$ cat src/rtl/imm_decode_stage_if.sv
`default_nettype none
// +----------------------------------------------------------------------+
// | imm_decode_stage_if                                                  |
// | Upstream/downstream valid-ready bundle for the immediate decoder.    |
// | Revision: 1.0                                                        |
// +----------------------------------------------------------------------+
interface imm_decode_stage_if #(
    parameter int DATA_WIDTH = 32
);
    logic                  valid_i;
    logic                  ready_o;
    logic [31:0]           instr_i;
    logic [DATA_WIDTH-1:0] pc_i;
    logic                  flush_i;
    logic                  valid_o;
    logic                  ready_i;
    logic [31:0]           instr_o;
    logic [DATA_WIDTH-1:0] pc_o;
    logic [DATA_WIDTH-1:0] immop_o;
    logic [2:0]            immsrc_o;
    logic                  illegal_o;

    modport slave (
        input  valid_i, instr_i, pc_i, flush_i, ready_i,
        output ready_o, valid_o, instr_o, pc_o, immop_o, immsrc_o, illegal_o
    );

    modport master (
        output valid_i, instr_i, pc_i, flush_i, ready_i,
        input  ready_o, valid_o, instr_o, pc_o, immop_o, immsrc_o, illegal_o
    );
endinterface
`default_nettype wire

$ cat src/rtl/imm_decode_stage.sv
`default_nettype none
// +----------------------------------------------------------------------+
// | imm_decode_stage                                                     |
// | Opcode-driven RISC-V immediate decode behind a 2-entry skid buffer.  |
// | Revision: 1.0                                                        |
// +----------------------------------------------------------------------+
module imm_decode_stage #(
    parameter int DATA_WIDTH = 32
) (
    input  wire                  clk,
    input  wire                  rst,
    imm_decode_stage_if.slave    bus
);
    localparam logic [2:0] c_SRC_I    = 3'b000;
    localparam logic [2:0] c_SRC_S    = 3'b001;
    localparam logic [2:0] c_SRC_B    = 3'b010;
    localparam logic [2:0] c_SRC_J    = 3'b011;
    localparam logic [2:0] c_SRC_U    = 3'b100;
    localparam logic [2:0] c_SRC_Z    = 3'b101;
    localparam logic [2:0] c_SRC_SH   = 3'b110;
    localparam logic [2:0] c_SRC_NONE = 3'b111;

    typedef struct packed {
        logic [31:0]           instr;
        logic [DATA_WIDTH-1:0] pc;
        logic [DATA_WIDTH-1:0] imm;
        logic [2:0]            src;
        logic                  illegal;
    } payload_t;

    localparam payload_t c_PAY_RST = '{instr: '0, pc: '0, imm: '0,
                                       src: c_SRC_NONE, illegal: 1'b0};

    logic [31:0]           w_instr;
    logic [6:0]            w_opcode;
    logic [2:0]            w_funct3;
    logic [31:0]           w_shamt;
    logic [31:0]           w_imm32;
    logic [DATA_WIDTH-1:0] w_imm_ext;
    logic [2:0]            w_src;
    logic                  w_illegal;
    logic                  w_accept;
    payload_t              w_in_pay;

    logic     out_valid_q,  out_valid_d;
    logic     skid_valid_q, skid_valid_d;
    payload_t out_pay_q,    out_pay_d;
    payload_t skid_pay_q,   skid_pay_d;

    assign w_instr  = bus.instr_i;
    assign w_opcode = w_instr[6:0];
    assign w_funct3 = w_instr[14:12];

    // Every immediate is formed in 32 bits; the zero-extended forms have
    // bit 31 clear, so a single sign extension covers all of them on RV64.
    generate
        if (DATA_WIDTH == 64) begin : g_rv64
            assign w_shamt   = {26'b0, w_instr[25:20]};
            assign w_imm_ext = {{32{w_imm32[31]}}, w_imm32};
        end else begin : g_rv32
            assign w_shamt   = {27'b0, w_instr[24:20]};
            assign w_imm_ext = w_imm32;
        end
    endgenerate

    always_comb begin
        w_src     = c_SRC_NONE;
        w_imm32   = '0;
        w_illegal = 1'b0;
        case (w_opcode)
            7'b0000011, 7'b1100111: begin
                w_src   = c_SRC_I;
                w_imm32 = {{20{w_instr[31]}}, w_instr[31:20]};
            end
            7'b0010011: begin
                if (w_funct3 == 3'b001 || w_funct3 == 3'b101) begin
                    w_src   = c_SRC_SH;
                    w_imm32 = w_shamt;
                end else begin
                    w_src   = c_SRC_I;
                    w_imm32 = {{20{w_instr[31]}}, w_instr[31:20]};
                end
            end
            7'b0100011: begin
                w_src   = c_SRC_S;
                w_imm32 = {{20{w_instr[31]}}, w_instr[31:25], w_instr[11:7]};
            end
            7'b1100011: begin
                w_src   = c_SRC_B;
                w_imm32 = {{20{w_instr[31]}}, w_instr[7], w_instr[30:25],
                           w_instr[11:8], 1'b0};
            end
            7'b1101111: begin
                w_src   = c_SRC_J;
                w_imm32 = {{12{w_instr[31]}}, w_instr[19:12], w_instr[20],
                           w_instr[30:21], 1'b0};
            end
            7'b0110111, 7'b0010111: begin
                w_src   = c_SRC_U;
                w_imm32 = {w_instr[31:12], 12'b0};
            end
            7'b1110011: begin
                if (w_funct3[2]) begin
                    w_src   = c_SRC_Z;
                    w_imm32 = {27'b0, w_instr[19:15]};
                end else begin
                    w_src   = c_SRC_I;
                    w_imm32 = {{20{w_instr[31]}}, w_instr[31:20]};
                end
            end
            7'b0110011, 7'b0001111: begin
                w_src = c_SRC_NONE;
            end
            default: begin
                w_illegal = 1'b1;
            end
        endcase
    end

    assign w_in_pay = '{instr: w_instr, pc: bus.pc_i, imm: w_imm_ext,
                        src: w_src, illegal: w_illegal};
    assign w_accept = bus.valid_i & ~skid_valid_q & ~bus.flush_i;

    always_comb begin
        out_valid_d  = out_valid_q;
        skid_valid_d = skid_valid_q;
        out_pay_d    = out_pay_q;
        skid_pay_d   = skid_pay_q;
        if (bus.flush_i) begin
            out_valid_d  = 1'b0;
            skid_valid_d = 1'b0;
        end else if (!out_valid_q || bus.ready_i) begin
            if (skid_valid_q) begin
                out_valid_d  = 1'b1;
                out_pay_d    = skid_pay_q;
                skid_valid_d = 1'b0;
            end else begin
                out_valid_d = w_accept;
                if (w_accept) begin
                    out_pay_d = w_in_pay;
                end
            end
        end else if (w_accept) begin
            skid_valid_d = 1'b1;
            skid_pay_d   = w_in_pay;
        end
    end

    always_ff @(posedge clk or posedge rst) begin
        if (rst) begin
            out_valid_q  <= 1'b0;
            skid_valid_q <= 1'b0;
            out_pay_q    <= c_PAY_RST;
            skid_pay_q   <= c_PAY_RST;
        end else begin
            out_valid_q  <= out_valid_d;
            skid_valid_q <= skid_valid_d;
            out_pay_q    <= out_pay_d;
            skid_pay_q   <= skid_pay_d;
        end
    end

    // ready_o depends only on held state, never on ready_i.
    assign bus.ready_o   = ~skid_valid_q;
    assign bus.valid_o   = out_valid_q;
    assign bus.instr_o   = out_pay_q.instr;
    assign bus.pc_o      = out_pay_q.pc;
    assign bus.immop_o   = out_pay_q.imm;
    assign bus.immsrc_o  = out_pay_q.src;
    assign bus.illegal_o = out_pay_q.illegal;

endmodule
`default_nettype wire

$ cat src/flat_wrapper.sv
// flat-port wrapper written by rule: the top's interface ports become plain ports
module imm_decode_stage_flat 
#(
    parameter int DATA_WIDTH = 32
)
  (clk, rst, bus_valid_i, bus_instr_i, bus_pc_i, bus_flush_i, bus_ready_i, bus_ready_o, bus_valid_o, bus_instr_o, bus_pc_o, bus_immop_o, bus_immsrc_o, bus_illegal_o);
  imm_decode_stage_if #(.DATA_WIDTH(DATA_WIDTH)) bus_i ();
  input  wire clk;
  input  wire rst;
  input wire logic [$bits(bus_i.valid_i)-1:0] bus_valid_i;
  input wire logic [$bits(bus_i.instr_i)-1:0] bus_instr_i;
  input wire logic [$bits(bus_i.pc_i)-1:0] bus_pc_i;
  input wire logic [$bits(bus_i.flush_i)-1:0] bus_flush_i;
  input wire logic [$bits(bus_i.ready_i)-1:0] bus_ready_i;
  output wire logic [$bits(bus_i.ready_o)-1:0] bus_ready_o;
  output wire logic [$bits(bus_i.valid_o)-1:0] bus_valid_o;
  output wire logic [$bits(bus_i.instr_o)-1:0] bus_instr_o;
  output wire logic [$bits(bus_i.pc_o)-1:0] bus_pc_o;
  output wire logic [$bits(bus_i.immop_o)-1:0] bus_immop_o;
  output wire logic [$bits(bus_i.immsrc_o)-1:0] bus_immsrc_o;
  output wire logic [$bits(bus_i.illegal_o)-1:0] bus_illegal_o;
  assign bus_i.valid_i = bus_valid_i;
  assign bus_i.instr_i = bus_instr_i;
  assign bus_i.pc_i = bus_pc_i;
  assign bus_i.flush_i = bus_flush_i;
  assign bus_i.ready_i = bus_ready_i;
  assign bus_ready_o = bus_i.ready_o;
  assign bus_valid_o = bus_i.valid_o;
  assign bus_instr_o = bus_i.instr_o;
  assign bus_pc_o = bus_i.pc_o;
  assign bus_immop_o = bus_i.immop_o;
  assign bus_immsrc_o = bus_i.immsrc_o;
  assign bus_illegal_o = bus_i.illegal_o;
  imm_decode_stage #(.DATA_WIDTH(DATA_WIDTH)) u_core (.clk(clk), .rst(rst), .bus(bus_i));
endmodule
$ cat config.mk
export PLATFORM = asap7
export DESIGN_NAME = imm_decode_stage_flat
export DESIGN_NICKNAME = d
export VERILOG_FILES = /design/src/rtl/imm_decode_stage_if.sv /design/src/rtl/imm_decode_stage.sv /design/src/flat_wrapper.sv
export SDC_FILE = /design/constraint.sdc
export NUM_CORES = 1
export LEC_CHECK = 0
export BUFFER_PORTS_ARGS = -buffer_cell BUFx2_ASAP7_75t_R
export CAP_MARGIN = 20
export CORE_ASPECT_RATIO = 1.75
export CORE_UTILIZATION = 58
export CORNER = TC
export CTS_CLUSTER_DIAMETER = 50
export DETAILED_ROUTE_END_ITERATION = 8
export MAX_ROUTING_LAYER = M5
export PLACE_DENSITY = 0.9
export SLEW_MARGIN = 10
export SYNTH_ARGS = -nofsm -noshare
export SYNTH_HDL_FRONTEND = slang
export SYNTH_SLANG_ARGS = --single-unit
$ cat constraint.sdc
# times in ps, capacitances in fF
create_clock -name clk -period 981 [get_ports clk]
set_input_delay 0 -clock clk [delete_from_list [all_inputs] [get_ports clk]]
set_output_delay 0 -clock clk [all_outputs]
set_load 5 [all_outputs]
---- Yosys cells after proc, flatten, opt, wreduce, memory -nomap -nowiden ----
Cells that the tools add are included.
word-level totals
  register bits ........................... 202
  bits in latches ......................... 0
  RAM bits ................................ 0
  bits in read-only memories .............. 0
  input port bits ......................... 69
  output and inout port bits .............. 102
  word-level logic and storage cells ...... 56
  memories ................................ 0
operators by class
  add/sub/neg operators ................... 0
  multiply operators ...................... 0
  div/mod/pow operators ................... 0
  magnitude comparators ................... 0
  eq/ne operators ......................... 13
  shifts and indexed selects .............. 0
  mux-type cells .......................... 15
  bitwise operators ....................... 5
  reductions and logical operators ........ 11
operators by type and width
  cell                                                 number
  case mux 32 bit (7 select lines)                     1
  two-way mux 100 bit                                  2
  two-way mux 32 bit                                   2
  equality test 7 bit, second input constant           4
  equality test 7 x 6 -> 1 bit, second input constant  3
  case mux 3 bit (7 select lines)                      1
  equality test 7 x 5 -> 1 bit, second input constant  2
  OR reduction 11 bit                                  1
  equality test 7 x 2 -> 1 bit, second input constant  1
  equality test 7 x 4 -> 1 bit, second input constant  1
  two-way mux 1 bit                                    7
  two-way mux 3 bit                                    2
  AND reduction 3 bit                                  2
  nonzero test 2 bit                                   2
  OR reduction 2 bit                                   2
  equality test 3 x 1 -> 1 bit, second input constant  1
  equality test 3 bit, second input constant           1
  inverter 1 bit                                       3
  nonzero test 3 bit                                   1
  AND 1 bit                                            2
  logical OR 1 bit                                     2
  zero test 1 bit                                      1

---- Longest topological paths before layout ----
Gate-level depths: netlist (run 1).
  word-level depth ........................ 6
  depth in mapped cells ................... 8
  gate-level depth less buffers ........... 6

---- Worst setup path before layout (run 1) ----
Ideal clock, no wire load.
  kind .................................... register to register
  start ................................... register u_core.skid_valid_q
  end ..................................... register u_core.skid_pay_q[38] (netlist name)
  data arrival time ....................... 305.2 ps
  data required time ...................... 962.1 ps
  path slack .............................. 656.9 ps
  stages on the path, launching flop included .. 9
  buffers on the path ..................... 4
  period minus slack after synthesis ...... 324.1 ps
  cells stage by stage .................... DFFASRHQNx1 -> BUFx3 -> INVx2 -> OR5x1 -> BUFx2 -> BUFx2 -> BUFx2 -> NAND2x1 -> OA21x2
between the ends
  cells in the longest elaborated chain, start to end .. 4
RTL lines
  item                           line                     RTL
  start, declared                imm_decode_stage.sv:46   logic skid_valid_q, skid_valid_d;
  start signal, assigned         imm_decode_stage.sv:157  skid_valid_q <= skid_valid_d;
  inverter 1 bit                 imm_decode_stage.sv:122  assign w_accept = bus.valid_i & ~skid_valid_q & ~bus.flush_i;
  AND 1 bit (2 in a row)         imm_decode_stage.sv:122
  AND reduction 3 bit (no line)  --
  end signal, assigned           imm_decode_stage.sv:154  skid_pay_q <= c_PAY_RST;
  end signal, assigned           imm_decode_stage.sv:159  skid_pay_q <= skid_pay_d;
  end, declared                  imm_decode_stage.sv:48   payload_t skid_pay_q, skid_pay_d;
No other way between the ends.
A chain may end at the register's enable or synchronous reset.

---- Worst setup path in the final report (run 1) ----
  start ................................... register u_core.skid_valid_q
  end ..................................... register u_core.skid_pay_q[86] (netlist name)
Same word-level chain as after synthesis.

==> results by stage, run 1 <==
Critical path:
- Traced cell by cell, the critical path runs through INVx4 > OR5x1 > BUFx6f > NAND2x1 > OA21x2 > BUFx2.
- The arrival time of data at the critical path endpoint is 583 ps.
- In this run the worst path has a maximum fanout of 84.
- The cell with the largest stage delay on the worst path is DFFASRHQNx1_ASAP7_75t_R.
- The critical path is of the flop to flop type.
- For the worst setup path, the data required time is 1056 ps.
- The critical path launch point is u_core.skid_valid_q$_DFFE_PP0P_.
- The end of the critical path is u_core.skid_pay_q[86]$_DFFE_PP0P_.
- In this design, the stage delay of the slowest critical-path cell is 128 ps.
- The endpoint of the worst-slack reg-to-reg timing path is u_core.skid_pay_q[86]$_DFFE_PP0P_.
- The worst setup path is launched from a flop.
- The worst-case reg-to-reg path depth is 6.
- The reg-to-reg critical path startpoint is u_core.skid_valid_q$_DFFE_PP0P_.
- The setup check on the worst reg-to-reg path leaves a slack of 473 ps.
- The capturing element type of the critical path is a flop.

Clock network:
- TritonCTS built the clock tree.
- CTS built an H-tree with a depth of 1.
- For the worst-skew pair, the clock arrives at the later sink with an insertion delay of 95 ps.
- Clock tree synthesis inserted a total of 22 buffers.
- Buffers added to address setup during post-CTS repair amount to 0.
- Post-CTS repair changed the size of 0 cells.
- The root buffer cell is BUFx4_ASAP7_75t_R.
- The maximum clock path buffer count is 3.
- Clock tree synthesis found a total of 202 sinks.
- The number of buffers added to fix hold violations after cts is 293.
- The clock transition time at the flip-flop clock pins of the worst setup and hold paths is 17 ps.

Placement:
- The pre-CTS setup slack is 525 ps.
- The routability congestion estimate from global placement is 0.625.
- Once detailed placement completed, the half-perimeter wirelength came to 2.08 mm.
- The number of placed cells counting well taps is 1,422.
- Summing all placed instances gives a cell area of 167 um^2.
- The number of port buffers is 170.

Power:
- Power comes to 0.724 mW.
- The leakage power is 138 nW.
- Dividing total power by cell area gives a power density of 3660 mW/mm^2.
- The worst ir drop on vdd is 1.33 mV.

STA:
- The final-report max-slew violation count was 0.
- In this run the tightest slew margin relative to its limit is 0.154.
- The clock skew after layout is 7.27 ps.
- The setup TNS after final layout is 0 ps.
- The final count of hold timing violations is 0.
- The smallest setup slack after layout is 473 ps.
- Static timing analysis puts the maximum clock frequency at 1.97 GHz.
- The number of setup violations in the final report is 0.
- The period utilization is 0.518.
- The worst hold slack across all endpoints is 3.93 ps.
- Setup repair after global routing left no endpoint under its margin.
- The time the final worst path needs with I/O delays and setup is 508 ps.
- The actual transition at the worst max-transition pin is 271 ps.

Yosys:
- Counting every instance in the synthesized netlist gives 965.
- Counting distinct cell types in the post-synthesis netlist gives 38.
- Of all flip-flops after synthesis, the portion carrying an async set or reset was 1.00.
- The sequential-to-total area share from yosys stat is 0.524.
- A synthesized cell averages 0.151 um^2.
- The post-synthesis cell area is 146 um^2.
- The most frequently used flop master after synthesis is DFFASRHQNx1_ASAP7_75t_R.
- For this run, the number of Yosys warnings is 1.
- The post-synthesis sequential element count is 202.
- By area the synthesized netlist is led by DFFASRHQNx1_ASAP7_75t_R (52%), NAND2x1_ASAP7_75t_R (9.3%), AO21x1_ASAP7_75t_R (5.6%), OA211x2_ASAP7_75t_R (5.5%), OA21x2_ASAP7_75t_R (5.1%).
- The area share of the largest cell type after synthesis is 0.524.
- DFFASRHQNx1_ASAP7_75t_R takes more of the synthesized area than any other cell.

Min path:
- The path class of the lowest-slack min-delay path is input pin to flop.
- In this run the most critical hold path is launched from bus_instr_i[2].

Cells and area:
- The number of inserted filler cells in the final layout is 1,004.
- Of the cells placed in the final design, the portion with a size suffix greater than 1 is 0.440.
- The relative area change from synthesis to final layout is 35.3%.
- For this run, the share of the core covered by cells in the final layout is 0.797.
- At the end of the flow, the number of nets in the layout was 1,691.
- The cell area after layout is 198 um^2.
- Excluding fillers, the count of instances in the completed layout stands at 1,790.
- The number of antenna cells inserted is 0.

Drt:
- The overall via count from detail_route is 12,400.
- After detailed routing, the average wire length per cell comes to 2.15 um.
- The iteration count of the initial detailed-routing pass is 4.
- In this run the remaining antenna-violating nets after routing total 0.
- In the routed layout, each cell is associated on average with a via count of 6.92.
- The detailed router finished its first iteration with 307 violations.
- Wires add up to 3.86 mm.
- In the routed design, unresolved DRC markers number 0.

Floorplanning:
- The core footprint is 248 um^2.
- The initial utilization of the core area, before any placement, comes to 0.589.
- The die is 14.0 um wide.
- The total I/O pin count is 171.
- The initialized floorplan defines 77 standard-cell rows.
- The die is 23.0 um tall.
- The die covers 322 um^2.

Global routing:
- The first global-routing pass estimated 5.82 mm of wire.
- The via count of the first global-routing pass is 11,200.
- The overflow left after global routing is 0.
- The maximum number of pins on one net before global-route repair is 154.
- For this run, the total global-route usage over all layers was measured as 0.181.

Run status:
- The flow ran to the end, and the final reports show no timing, DRC or antenna violations.

Flow run:
- Across the run, the number of max-cap violations was 0.
==> synth_stat cells (4+ instances only) <==
library cell	number
AOI221x1_ASAP7_75t_R	22
OR3x1_ASAP7_75t_R	8
OA211x2_ASAP7_75t_R	69
AO22x1_ASAP7_75t_R	4
AOI22x1_ASAP7_75t_R	22
OR2x2_ASAP7_75t_R	4
AOI21x1_ASAP7_75t_R	6
DFFASRHQNx1_ASAP7_75t_R	202
AND3x1_ASAP7_75t_R	45
OA21x2_ASAP7_75t_R	73
AND2x2_ASAP7_75t_R	12
AO21x1_ASAP7_75t_R	93
BUFx3_ASAP7_75t_R	5
OA22x2_ASAP7_75t_R	8
INVx1_ASAP7_75t_R	122
NAND2x1_ASAP7_75t_R	156
NOR2x1_ASAP7_75t_R	6
AND4x1_ASAP7_75t_R	11
BUFx2_ASAP7_75t_R	64
==> cell type report <==
class / count / area [um^2] / area share
Timing Repair Buffer: 506 / 38.3 / 0.194
Clock buffer: 38 / 5.73 / 0.0290
Tap cell: 154 / 4.49 / 0.0227
Multi-Input combinational cell: 564 / 58.2 / 0.295
Inverter: 124 / 5.53 / 0.0279
Sequential cell: 202 / 76.6 / 0.387
Tie cell: 202 / 8.84 / 0.0447
==> worst min path at each step <==
| stage | slack, ps | cells past startpoint | end |
|---|---|---|---|
| 4_1_cts | -22 | 5 | u_core.skid_pay_q[56]$_DFFE_PP0P_ |
| 2_1_floorplan | 7 | 2 | u_core.skid_valid_q$_DFFE_PP0P_ |
| 6_report | 4 | 5 | u_core.skid_pay_q[0]$_DFFE_PP0P_ |
| 3_5_place_dp | 29 | 2 | u_core.skid_pay_q[55]$_DFFE_PP0P_ |
| 5_1_grt | 0.4 | 5 | u_core.skid_pay_q[70]$_DFFE_PP0P_ |
| 3_3_place_gp | 29 | 2 | u_core.skid_pay_q[50]$_DFFE_PP0P_ |
==> layout by cell type, fill, tap and decap left out, drive strengths merged, types with 12 or more instances in the layout <==
cell type,count
BUF,544
DFFASRHQN,202
TIEHI,202
NAND2,156
INV,124
AO21,95
OA21,73
OA211,69
AND3,46
AOI22,22
AOI221,22
AND2,13
AND4,12
==> sequential cells by signal (all words and copies together), names as in the netlist <==
name and count:
u_core.skid_pay_q 100, u_core.bus.immop_o 32, u_core.bus.instr_o 32, u_core.bus.pc_o 32, u_core.bus.immsrc_o 3, u_core.bus.illegal_o 1, u_core.bus.valid_o 1, u_core.skid_valid_q 1
==> worst max-delay path, delay by kind of cell, from the launching register on <==
family / cells / cell delay, ps
buffers and inverters: 3 / 132
flip-flops: 1 / 128
AND/OR/NAND/NOR: 2 / 118
AO/OA/AOI/OAI: 1 / 29
==> per-layer routing <==
metal / wire length, um / GRT usage
M2: 1100 / 0.289
M3: 2170 / 0.325
M4: 448 / 0.0216
M5: 137 / 0.0351
M6: 0 / -
M7: 0 / -
==> logic make-up (layout without fill, tap and decap cells) <==
group,count (synthesis),in the layout,share of synthesized area
and+or+nand+nor,254,254,0.156
buffers and inverters,198,668,0.0768
other,1,202,0.000299
DFF,202,202,0.524
AOI/OAI and AO/OA,310,310,0.242
==> where the power goes <==
| part | internal, mW | switching, mW |
|---|---|---|
| Clock | 0.109 | 0.0836 |
| Combinational | 0.105 | 0.118 |
| Sequential | 0.275 | 0.0336 |
| Total | 0.489 | 0.235 |
(Power assumes the default switching activity.)
==> run 2, diff against run 1 <==
==> constraint.sdc (replaced) <==
# times in ps, capacitances in fF
create_clock -name clk -period 490 [get_ports clk]
set_input_delay 0 -clock clk [delete_from_list [all_inputs] [get_ports clk]]
set_output_delay 0 -clock clk [all_outputs]
set_load 5 [all_outputs]
==> run 2 against run 1 <==
Compared with the run above: worst setup slack worse by 380 ps; sequential share of layout area down 0.26 points; cell area up 0.68%; clock-buffer cell count up 1; core utilization up 0.54 points; non-clock buffer count up 6; cell count up 0.45%; critical path depth up 2; highest routed layer unchanged.
==> results by stage, run 2 (synthesis gave the netlist of run 1 again) <==
Run status:
- The flow ran to the end, and the final reports show no timing, DRC or antenna violations.

Global routing:
- The overflow left after global routing is 0 (unchanged).
- The via count of the first global-routing pass is 11,400 (+1.6%).
- The overall global routing resource usage was 0.183 (+0.00142).
- The first-pass GRT wire length came to 5.86 mm (+0.65%).
- The maximum number of pins on one net before global-route repair is 162 (+5.2%).

Clock network:
- The number of buffers added to fix hold violations after cts is 294 (+0.34%).
- The clock latency at the later pin of the worst-skew pair was 95 ps (about the same).
- The CTS buffer count is 23 (+4.5%).
- TritonCTS built the clock tree.
- The post-CTS setup buffer count is 0 (unchanged).
- The maximum clock path buffer count was 3 (unchanged).
- The number of resized instances in the post-cts repair step was 0 (unchanged).
- The clock transition time at the flip-flop clock pins of the worst setup and hold paths came to 17 ps (about the same).
- The H-tree level count is 1 (unchanged).
- The clock net sink count is 202 (unchanged).
- The tree is rooted in a BUFx4_ASAP7_75t_R.

Floorplanning:
- The floorplan die area is 322 um^2 (unchanged).
- The initial cell density of the core is 0.589 (unchanged).
- The row count is 77 (unchanged).
- The die width came to 14.0 um (unchanged).
- The vertical die dimension was 23.0 um (unchanged).
- The core footprint is 248 um^2 (unchanged).
- The total I/O pin count is 171 (unchanged).

Critical path:
- Walking the worst path, the cells encountered are BUFx3 > INVx4 > OR5x1 > BUFx6f > BUFx24 > NAND2x1 > OA21x2 > BUFx2.
- The biggest cell delay along the critical path is 55 ps (-73 ps).
- The worst setup path is captured at a flop.
- The arrival time of data at the critical path endpoint is 469 ps (-114 ps).
- The highest fanout seen on the critical path is 64 (-24%).
- The worst-case reg-to-reg path depth is 8 (+2).
- The required time at the worst-slack endpoint is 565 ps (-490 ps).
- The largest individual stage delay along the critical path comes from the cell DFFASRHQNx1_ASAP7_75t_R.
- The register-to-register setup slack is 96 ps (-377 ps).
- The worst setup path is launched from a flop.
- The endpoint identified for the worst register-to-register timing path is u_core.skid_pay_q[65]$_DFFE_PP0P_.
- The reg-to-reg critical path startpoint is u_core.skid_valid_q$_DFFE_PP0P_.
- The setup path with the least slack is of type flop to flop.

STA:
- The highest achievable clock rate is 2.54 GHz (+29%).
- The period utilization is 0.803 (+0.285).
- The final count of hold timing violations came to 0 (unchanged).
- The number of setup violations in the final report is 0 (unchanged).
- The actual transition at the worst max-transition pin is 267 ps (-3.44 ps).
- Setup repair after global routing left no endpoint under its margin.
- The clock skew after layout is 6.26 ps (-1.01 ps).
- The time the final worst path needs with I/O delays and setup came to 394 ps (-114 ps).
- The remaining max-slew budget at the tightest pin came to 0.165 (+0.0108).
- The setup TNS after final layout is 0 ps (unchanged).
- The final-report max-slew violation count is 0 (unchanged).

Power:
- The leakage power came to 140 nW (+1.6%).
- The worst ir drop on vdd is 3.19 mV (+140%).
- The power share of the sequential group is 0.416 (-0.010).
- The total power was 1.48 mW (+100%).
- The switching power total is 0.478 mW (+100%).
- The internal portion of total power is 1.01 mW (+110%).
- The total power divided by cell area is 7450 mW/mm^2 (+100%).
- The share of total power in combinational logic was 0.300 (-0.007).
- The proportion of power drawn by the clock network is 0.284 (+0.018).
- The switching portion of total power is 0.322 (-0.00212).

Drt:
- The overall via count from detail_route is 12,400 (+0.31%).
- The wire length reported by the detailed router is 3.89 mm (+0.86%).
- The iteration count of the initial detailed-routing pass came to 4 (unchanged).
- The post-route antenna net violation count is 0 (unchanged).
- The remaining routing DRC violations came to 0 (unchanged).
- The per-cell routed wire length is 2.16 um (+0.41%).
- The via count normalized by instance count is 6.91 (-0.13%).
- The violation count after the first detailed-routing iteration is 400 (+30%).

Min path:
- The worst hold path cell count is 6 (+1).
- The hold-critical path endpoint is u_core.bus.valid_o$_DFFE_PP0P_.
- The min-delay analysis places its worst path in the category input pin to flop.
- The worst hold path begins at bus_valid_i.

Placement:
- The routability congestion estimate from global placement is 0.628 (+0.40%).
- The number of placed cells counting well taps was 1,425 (+0.21%).
- The number of port buffers came to 170 (unchanged).
- The HPWL reported at the end of detailed placement was 2.12 mm (+1.7%).

Cells and area:
- The number of flip-flops under the largest register name came to 100 (unchanged).
- The library cell used most frequently in the layout, excluding fill and tap cells, is BUFx2_ASAP7_75t_R.
- The post-route core utilization is 0.802 (+0.00541).
- The share of final-layout standard cells stronger than drive strength 1 was 0.443 (+0.00272).
- From synthesis to final layout, the design area changed by 36.2%.
- The number of nets in the finished design is 1,698 (+0.41%).
- In the layout the commonest cells are BUFx2_ASAP7_75t_R (504), DFFASRHQNx1_ASAP7_75t_R (202), TIEHIx1_ASAP7_75t_R (202).
- u_core.skid_pay_q holds more flip-flops than any other register.
- The number of antenna cells inserted came to 0 (unchanged).
- The filler-free cell count of the finished design is 1,798 (+0.45%).

Flow run:
- The max-capacitance violation count came to 0 (unchanged).
run 2: cell count changes in the layout (fill, tap and decap cells not counted), sizes merged:
cell	previous run	this run
BUF	544	551
INV	124	125
run 2: worst max path at each step:
stage	from	end	slack, ps
global placement	u_core.skid_valid_q$_DFFE_PP0P_	u_core.bus.immop_o[2]$_DFFE_PP0P_	146
finish	u_core.skid_valid_q$_DFFE_PP0P_	u_core.skid_pay_q[65]$_DFFE_PP0P_	96
floorplan	rst	u_core.bus.immsrc_o[0]$_DFFE_PP1P_	101
CTS	u_core.skid_valid_q$_DFFE_PP0P_	u_core.bus.instr_o[19]$_DFFE_PP0P_	139
global route	u_core.skid_valid_q$_DFFE_PP0P_	u_core.skid_pay_q[66]$_DFFE_PP0P_	90
detailed placement	u_core.skid_valid_q$_DFFE_PP0P_	u_core.bus.immop_o[2]$_DFFE_PP0P_	142
run 2: cell type report:
cell class | instances | area (um^2)
sequential | 202 | 76.6
tap | 154 | 4.49
clock buffer | 39 | 6.28
clock inverter | 1 | 0.117
timing repair buffer | 512 | 39.0
tie | 202 | 8.84
multi-input combinational | 564 | 58.2
inverter | 124 | 5.54
fill | 1016 | 49.1
run 2: power groups by stage:
stage                     Combinational, mW  Clock (mW)  Sequential (mW)
final                                 0.445       0.421            0.617
after detailed placement              0.359           0            0.623
after floorplan                       0.279           0            0.616
after CTS                             0.428       0.420            0.614
after global placement                0.355           0            0.621
after global routing                  0.462       0.436            0.621
run 2: layer usage:
| metal | part of all wire | routed length, um | GRT usage |
|---|---|---|---|
| M2 | 0.28 | 1100 | 0.287 |
| M7 | 0 | 0 | - |
| M5 | 0.042 | 162 | 0.0417 |
| M4 | 0.11 | 426 | 0.0250 |
| M6 | 0 | 0 | - |
| M3 | 0.56 | 2200 | 0.323 |
run 2: metrics by stage:
step | setup WS, ps | cell area [um^2] | hold WS [ps]
floorplan | 101 | 155 | 7.42
global placement | 146 | 167 | 28.5
detailed placement | 142 | 167 | 28.7
CTS | 139 | 195 | -45.0
global route | 90.4 | 199 | 1.22
finish | 96.3 | 199 | 5.98
run 2: critical path, delay by kind of cell, from the launching register on:
family	cells	cell delay, ps
DFF	1	55
AOI/OAI and AO/OA	1	26
buffers and inverters	5	159
and+or+nand+nor	2	79
==> run 3, diff against run 2 <==
==> constraint.sdc (replaced) <==
# times in ps, capacitances in fF
create_clock -name clk -period 380 [get_ports clk]
set_input_delay 0 -clock clk [delete_from_list [all_inputs] [get_ports clk]]
set_output_delay 0 -clock clk [all_outputs]
set_load 5 [all_outputs]
==> run 3 against run 2 <==
Compared with the run above: the flow now finishes with violations (setup timing); critical endpoint is now u_core.skid_pay_q[89]$_DFFE_PP0P_; highest routed layer unchanged; clock power up 24%; largest power group unchanged; clock-buffer cell count up 1; clock skew up 2.0 ps.
==> results by stage, run 3 (synthesis gave the netlist of run 1 again) <==
Critical path:
- The worst setup path is launched from a flop.
- The buffers plus inverters on the worst setup path was 4 (-1).
- The required time at the worst-slack endpoint is 459 ps (-106 ps).
- The biggest cell delay along the critical path is 64 ps (+9 ps).
- The highest fanout seen on the critical path is 87 (+36%).
- The arrival time of data at the critical path endpoint was 466 ps (-3 ps).
- The worst setup path category is flop to flop.
- On the critical path, the stage with the largest delay is an instance of DFFASRHQNx1_ASAP7_75t_R.
- The critical path goes through BUFx3 > INVx4 > OR5x1 > BUFx10 > NAND2x1 > OA21x2 > BUFx2.
- The capturing element type of the critical path is a flop.
- The cell type group with the largest total delay on the critical path is buffers and inverters.

Cells and area:
- The top cell types in the final layout, fill and taps aside, are BUFx2_ASAP7_75t_R (508), DFFASRHQNx1_ASAP7_75t_R (202), TIEHIx1_ASAP7_75t_R (202).
- The commonest non-fill, non-tap cell in the layout is BUFx2_ASAP7_75t_R.
- The number of nets in the finished design is 1,701 (+0.18%).
- u_core.skid_pay_q holds more flip-flops than any other register.
- The relative area change from synthesis to final layout is 35.8%.
- The number of antenna cells inserted is 0 (unchanged).
- The share of final-layout standard cells stronger than drive strength 1 is 0.445 (+0.00169).
- The number of flip-flops under the largest register name was 100 (unchanged).
- The cell area after layout is 198 um^2 (-0.32%).

Drt:
- The iteration count of the initial detailed-routing pass is 4 (unchanged).
- The via count normalized by instance count is 6.88 (-0.38%).
- The remaining routing DRC violations came to 0 (unchanged).
- The post-route antenna net violation count is 0 (unchanged).
- The wire length reported by the detailed router is 3.81 mm (-2.1%).
- The overall via count from detail_route is 12,400 (-0.10%).
- The per-cell routed wire length was 2.11 um (-2.4%).
- The violation count after the first detailed-routing iteration came to 306 (-24%).

Placement:
- The number of port buffers was 170 (unchanged).
- The HPWL reported at the end of detailed placement is 2.14 mm (+1.2%).
- The routability congestion estimate from global placement is 0.618 (-1.5%).
- The pre-CTS setup slack was 76.3 ps (-66.1 ps).
- The post-place instance area is 168 um^2 (+0.35%).

STA:
- The period utilization was 1.02 (+0.214).
- The time the final worst path needs with I/O delays and setup is 387 ps (-6.88 ps).
- The final-report max-slew violation count came to 0 (unchanged).
- The smallest setup slack after layout came to -6.79 ps (-103 ps).
- The number of setup violations in the final report is 5 (+5).
- The remaining max-slew budget at the tightest pin is 0.0639 (-0.101).
- The actual transition at the worst max-transition pin is 300 ps (+32.3 ps).
- Setup repair after global routing left no endpoint under its margin.
- The final count of hold timing violations is 0 (unchanged).
- The highest achievable clock rate is 2.59 GHz (+1.8%).
- The clock skew after layout is 8.29 ps (+2.04 ps).

Clock network:
- The maximum clock path buffer count is 3 (unchanged).
- The post-CTS setup buffer count was 0 (unchanged).
- In this run the clock root is driven by a BUFx4_ASAP7_75t_R.
- The clock transition time at the flip-flop clock pins of the worst setup and hold paths is 17 ps (about the same).
- The number of buffers added to fix hold violations after cts is 296 (+0.68%).
- The TritonCTS clock tree is done.
- The H-tree level count was 1 (unchanged).
- The clock net sink count is 202 (unchanged).
- The clock latency at the later pin of the worst-skew pair is 98 ps (+3 ps).
- The CTS buffer count is 23 (unchanged).

Flow run:
- The max-capacitance violation count is 0 (unchanged).

Global routing:
- The maximum number of pins on one net before global-route repair was 162 (unchanged).
- The via count of the first global-routing pass was 11,600 (+1.5%).
- The first-pass GRT wire length is 5.90 mm (+0.68%).
- The overflow left after global routing came to 0 (unchanged).
- The overall global routing resource usage is 0.183 (about the same).

Floorplanning:
- The core footprint is 248 um^2 (unchanged).
- The initial cell density of the core came to 0.589 (unchanged).
- The vertical die dimension was 23.0 um (unchanged).
- The die width is 14.0 um (unchanged).
- The row count is 77 (unchanged).
- The total I/O pin count is 171 (unchanged).
- The floorplan die area is 322 um^2 (unchanged).

Run status:
- The final reports fail on setup timing.
- The flow ran to the end, but the final reports show violations.

Power:
- The leakage power came to 138 nW (-1.4%).
- The total power divided by cell area is 9520 mW/mm^2 (+28%).
- The worst ir drop on vdd is 3.54 mV (+11%).

Min path:
- The path class of the lowest-slack min-delay path is input pin to flop.
[run 3: changes by cell type in the layout (fill, tap and decap cells not counted), sizes merged]
| cell | change |
|---|---|
| CKINVDC | +1 |
| BUF | +4 |
[run 3: power by group]
| part | internal, mW | total (mW) | switching, mW |
|---|---|---|---|
| sequential | 0.710 | 0.795 | 0.0855 |
| combinational | 0.269 | 0.571 | 0.302 |
| clock | 0.296 | 0.523 | 0.227 |
[run 3: cell type report]
cell class,instances,area [um^2]
tie cells,202,8.84
inverters,124,5.54
flip-flops and latches,202,76.6
multi-input cells,564,58.2
repair buffers,515,38.3
clock buffers,40,5.98
well taps,154,4.49
clock inverters,2,0.423
fillers,1024,49.7
[run 3: worst paths after layout]
path	start	endpoint	slack, ps	cells after the start
max	u_core.skid_valid_q$_DFFE_PP0P_	u_core.skid_pay_q[89]$_DFFE_PP0P_	-7	7
min	bus_valid_i	u_core.bus.valid_o$_DFFE_PP0P_	2	6
max reg2reg	u_core.skid_valid_q$_DFFE_PP0P_	u_core.skid_pay_q[89]$_DFFE_PP0P_	-7	7
min reg2reg	u_core.skid_pay_q[22]$_DFFE_PP0P_	u_core.skid_pay_q[22]$_DFFE_PP0P_	56	1
max in group asynchronous	rst	u_core.bus.immop_o[18]$_DFFE_PP0P_	252	9
min in group asynchronous	rst	u_core.bus.immsrc_o[2]$_DFFE_PP1P_	18	8
[run 3: worst reg2reg max path: cells and delay by family, from the launching register on]
family          cells  stage delay [ps]
flops               1               64
buf+inv             4               99
simple gates        2              177
compound gates      1               28
[run 3: routing by layer]
layer  part of all wire  routed length [um]  track usage
M7                    0                   0            -
M6                    0                   0            -
M5                0.039                 149       0.0403
M4                 0.11                 436       0.0239
M3                 0.55                2110        0.322
M2                 0.29                1110        0.291
[run 3: metrics by stage]
step,utilization,TNS [ps],power [mW],hold WS (ps),cells
2_1_floorplan,-,0,1.15,7.42,1166
3_3_place_gp,0.677,0,1.26,28.3,1431
3_5_place_dp,0.677,0,1.27,28.6,1431
4_1_cts,0.790,0,1.87,-23.8,1769
5_1_grt,0.800,0,1.94,0.239,1803
6_report,0.800,-26.0,1.89,1.69,1803
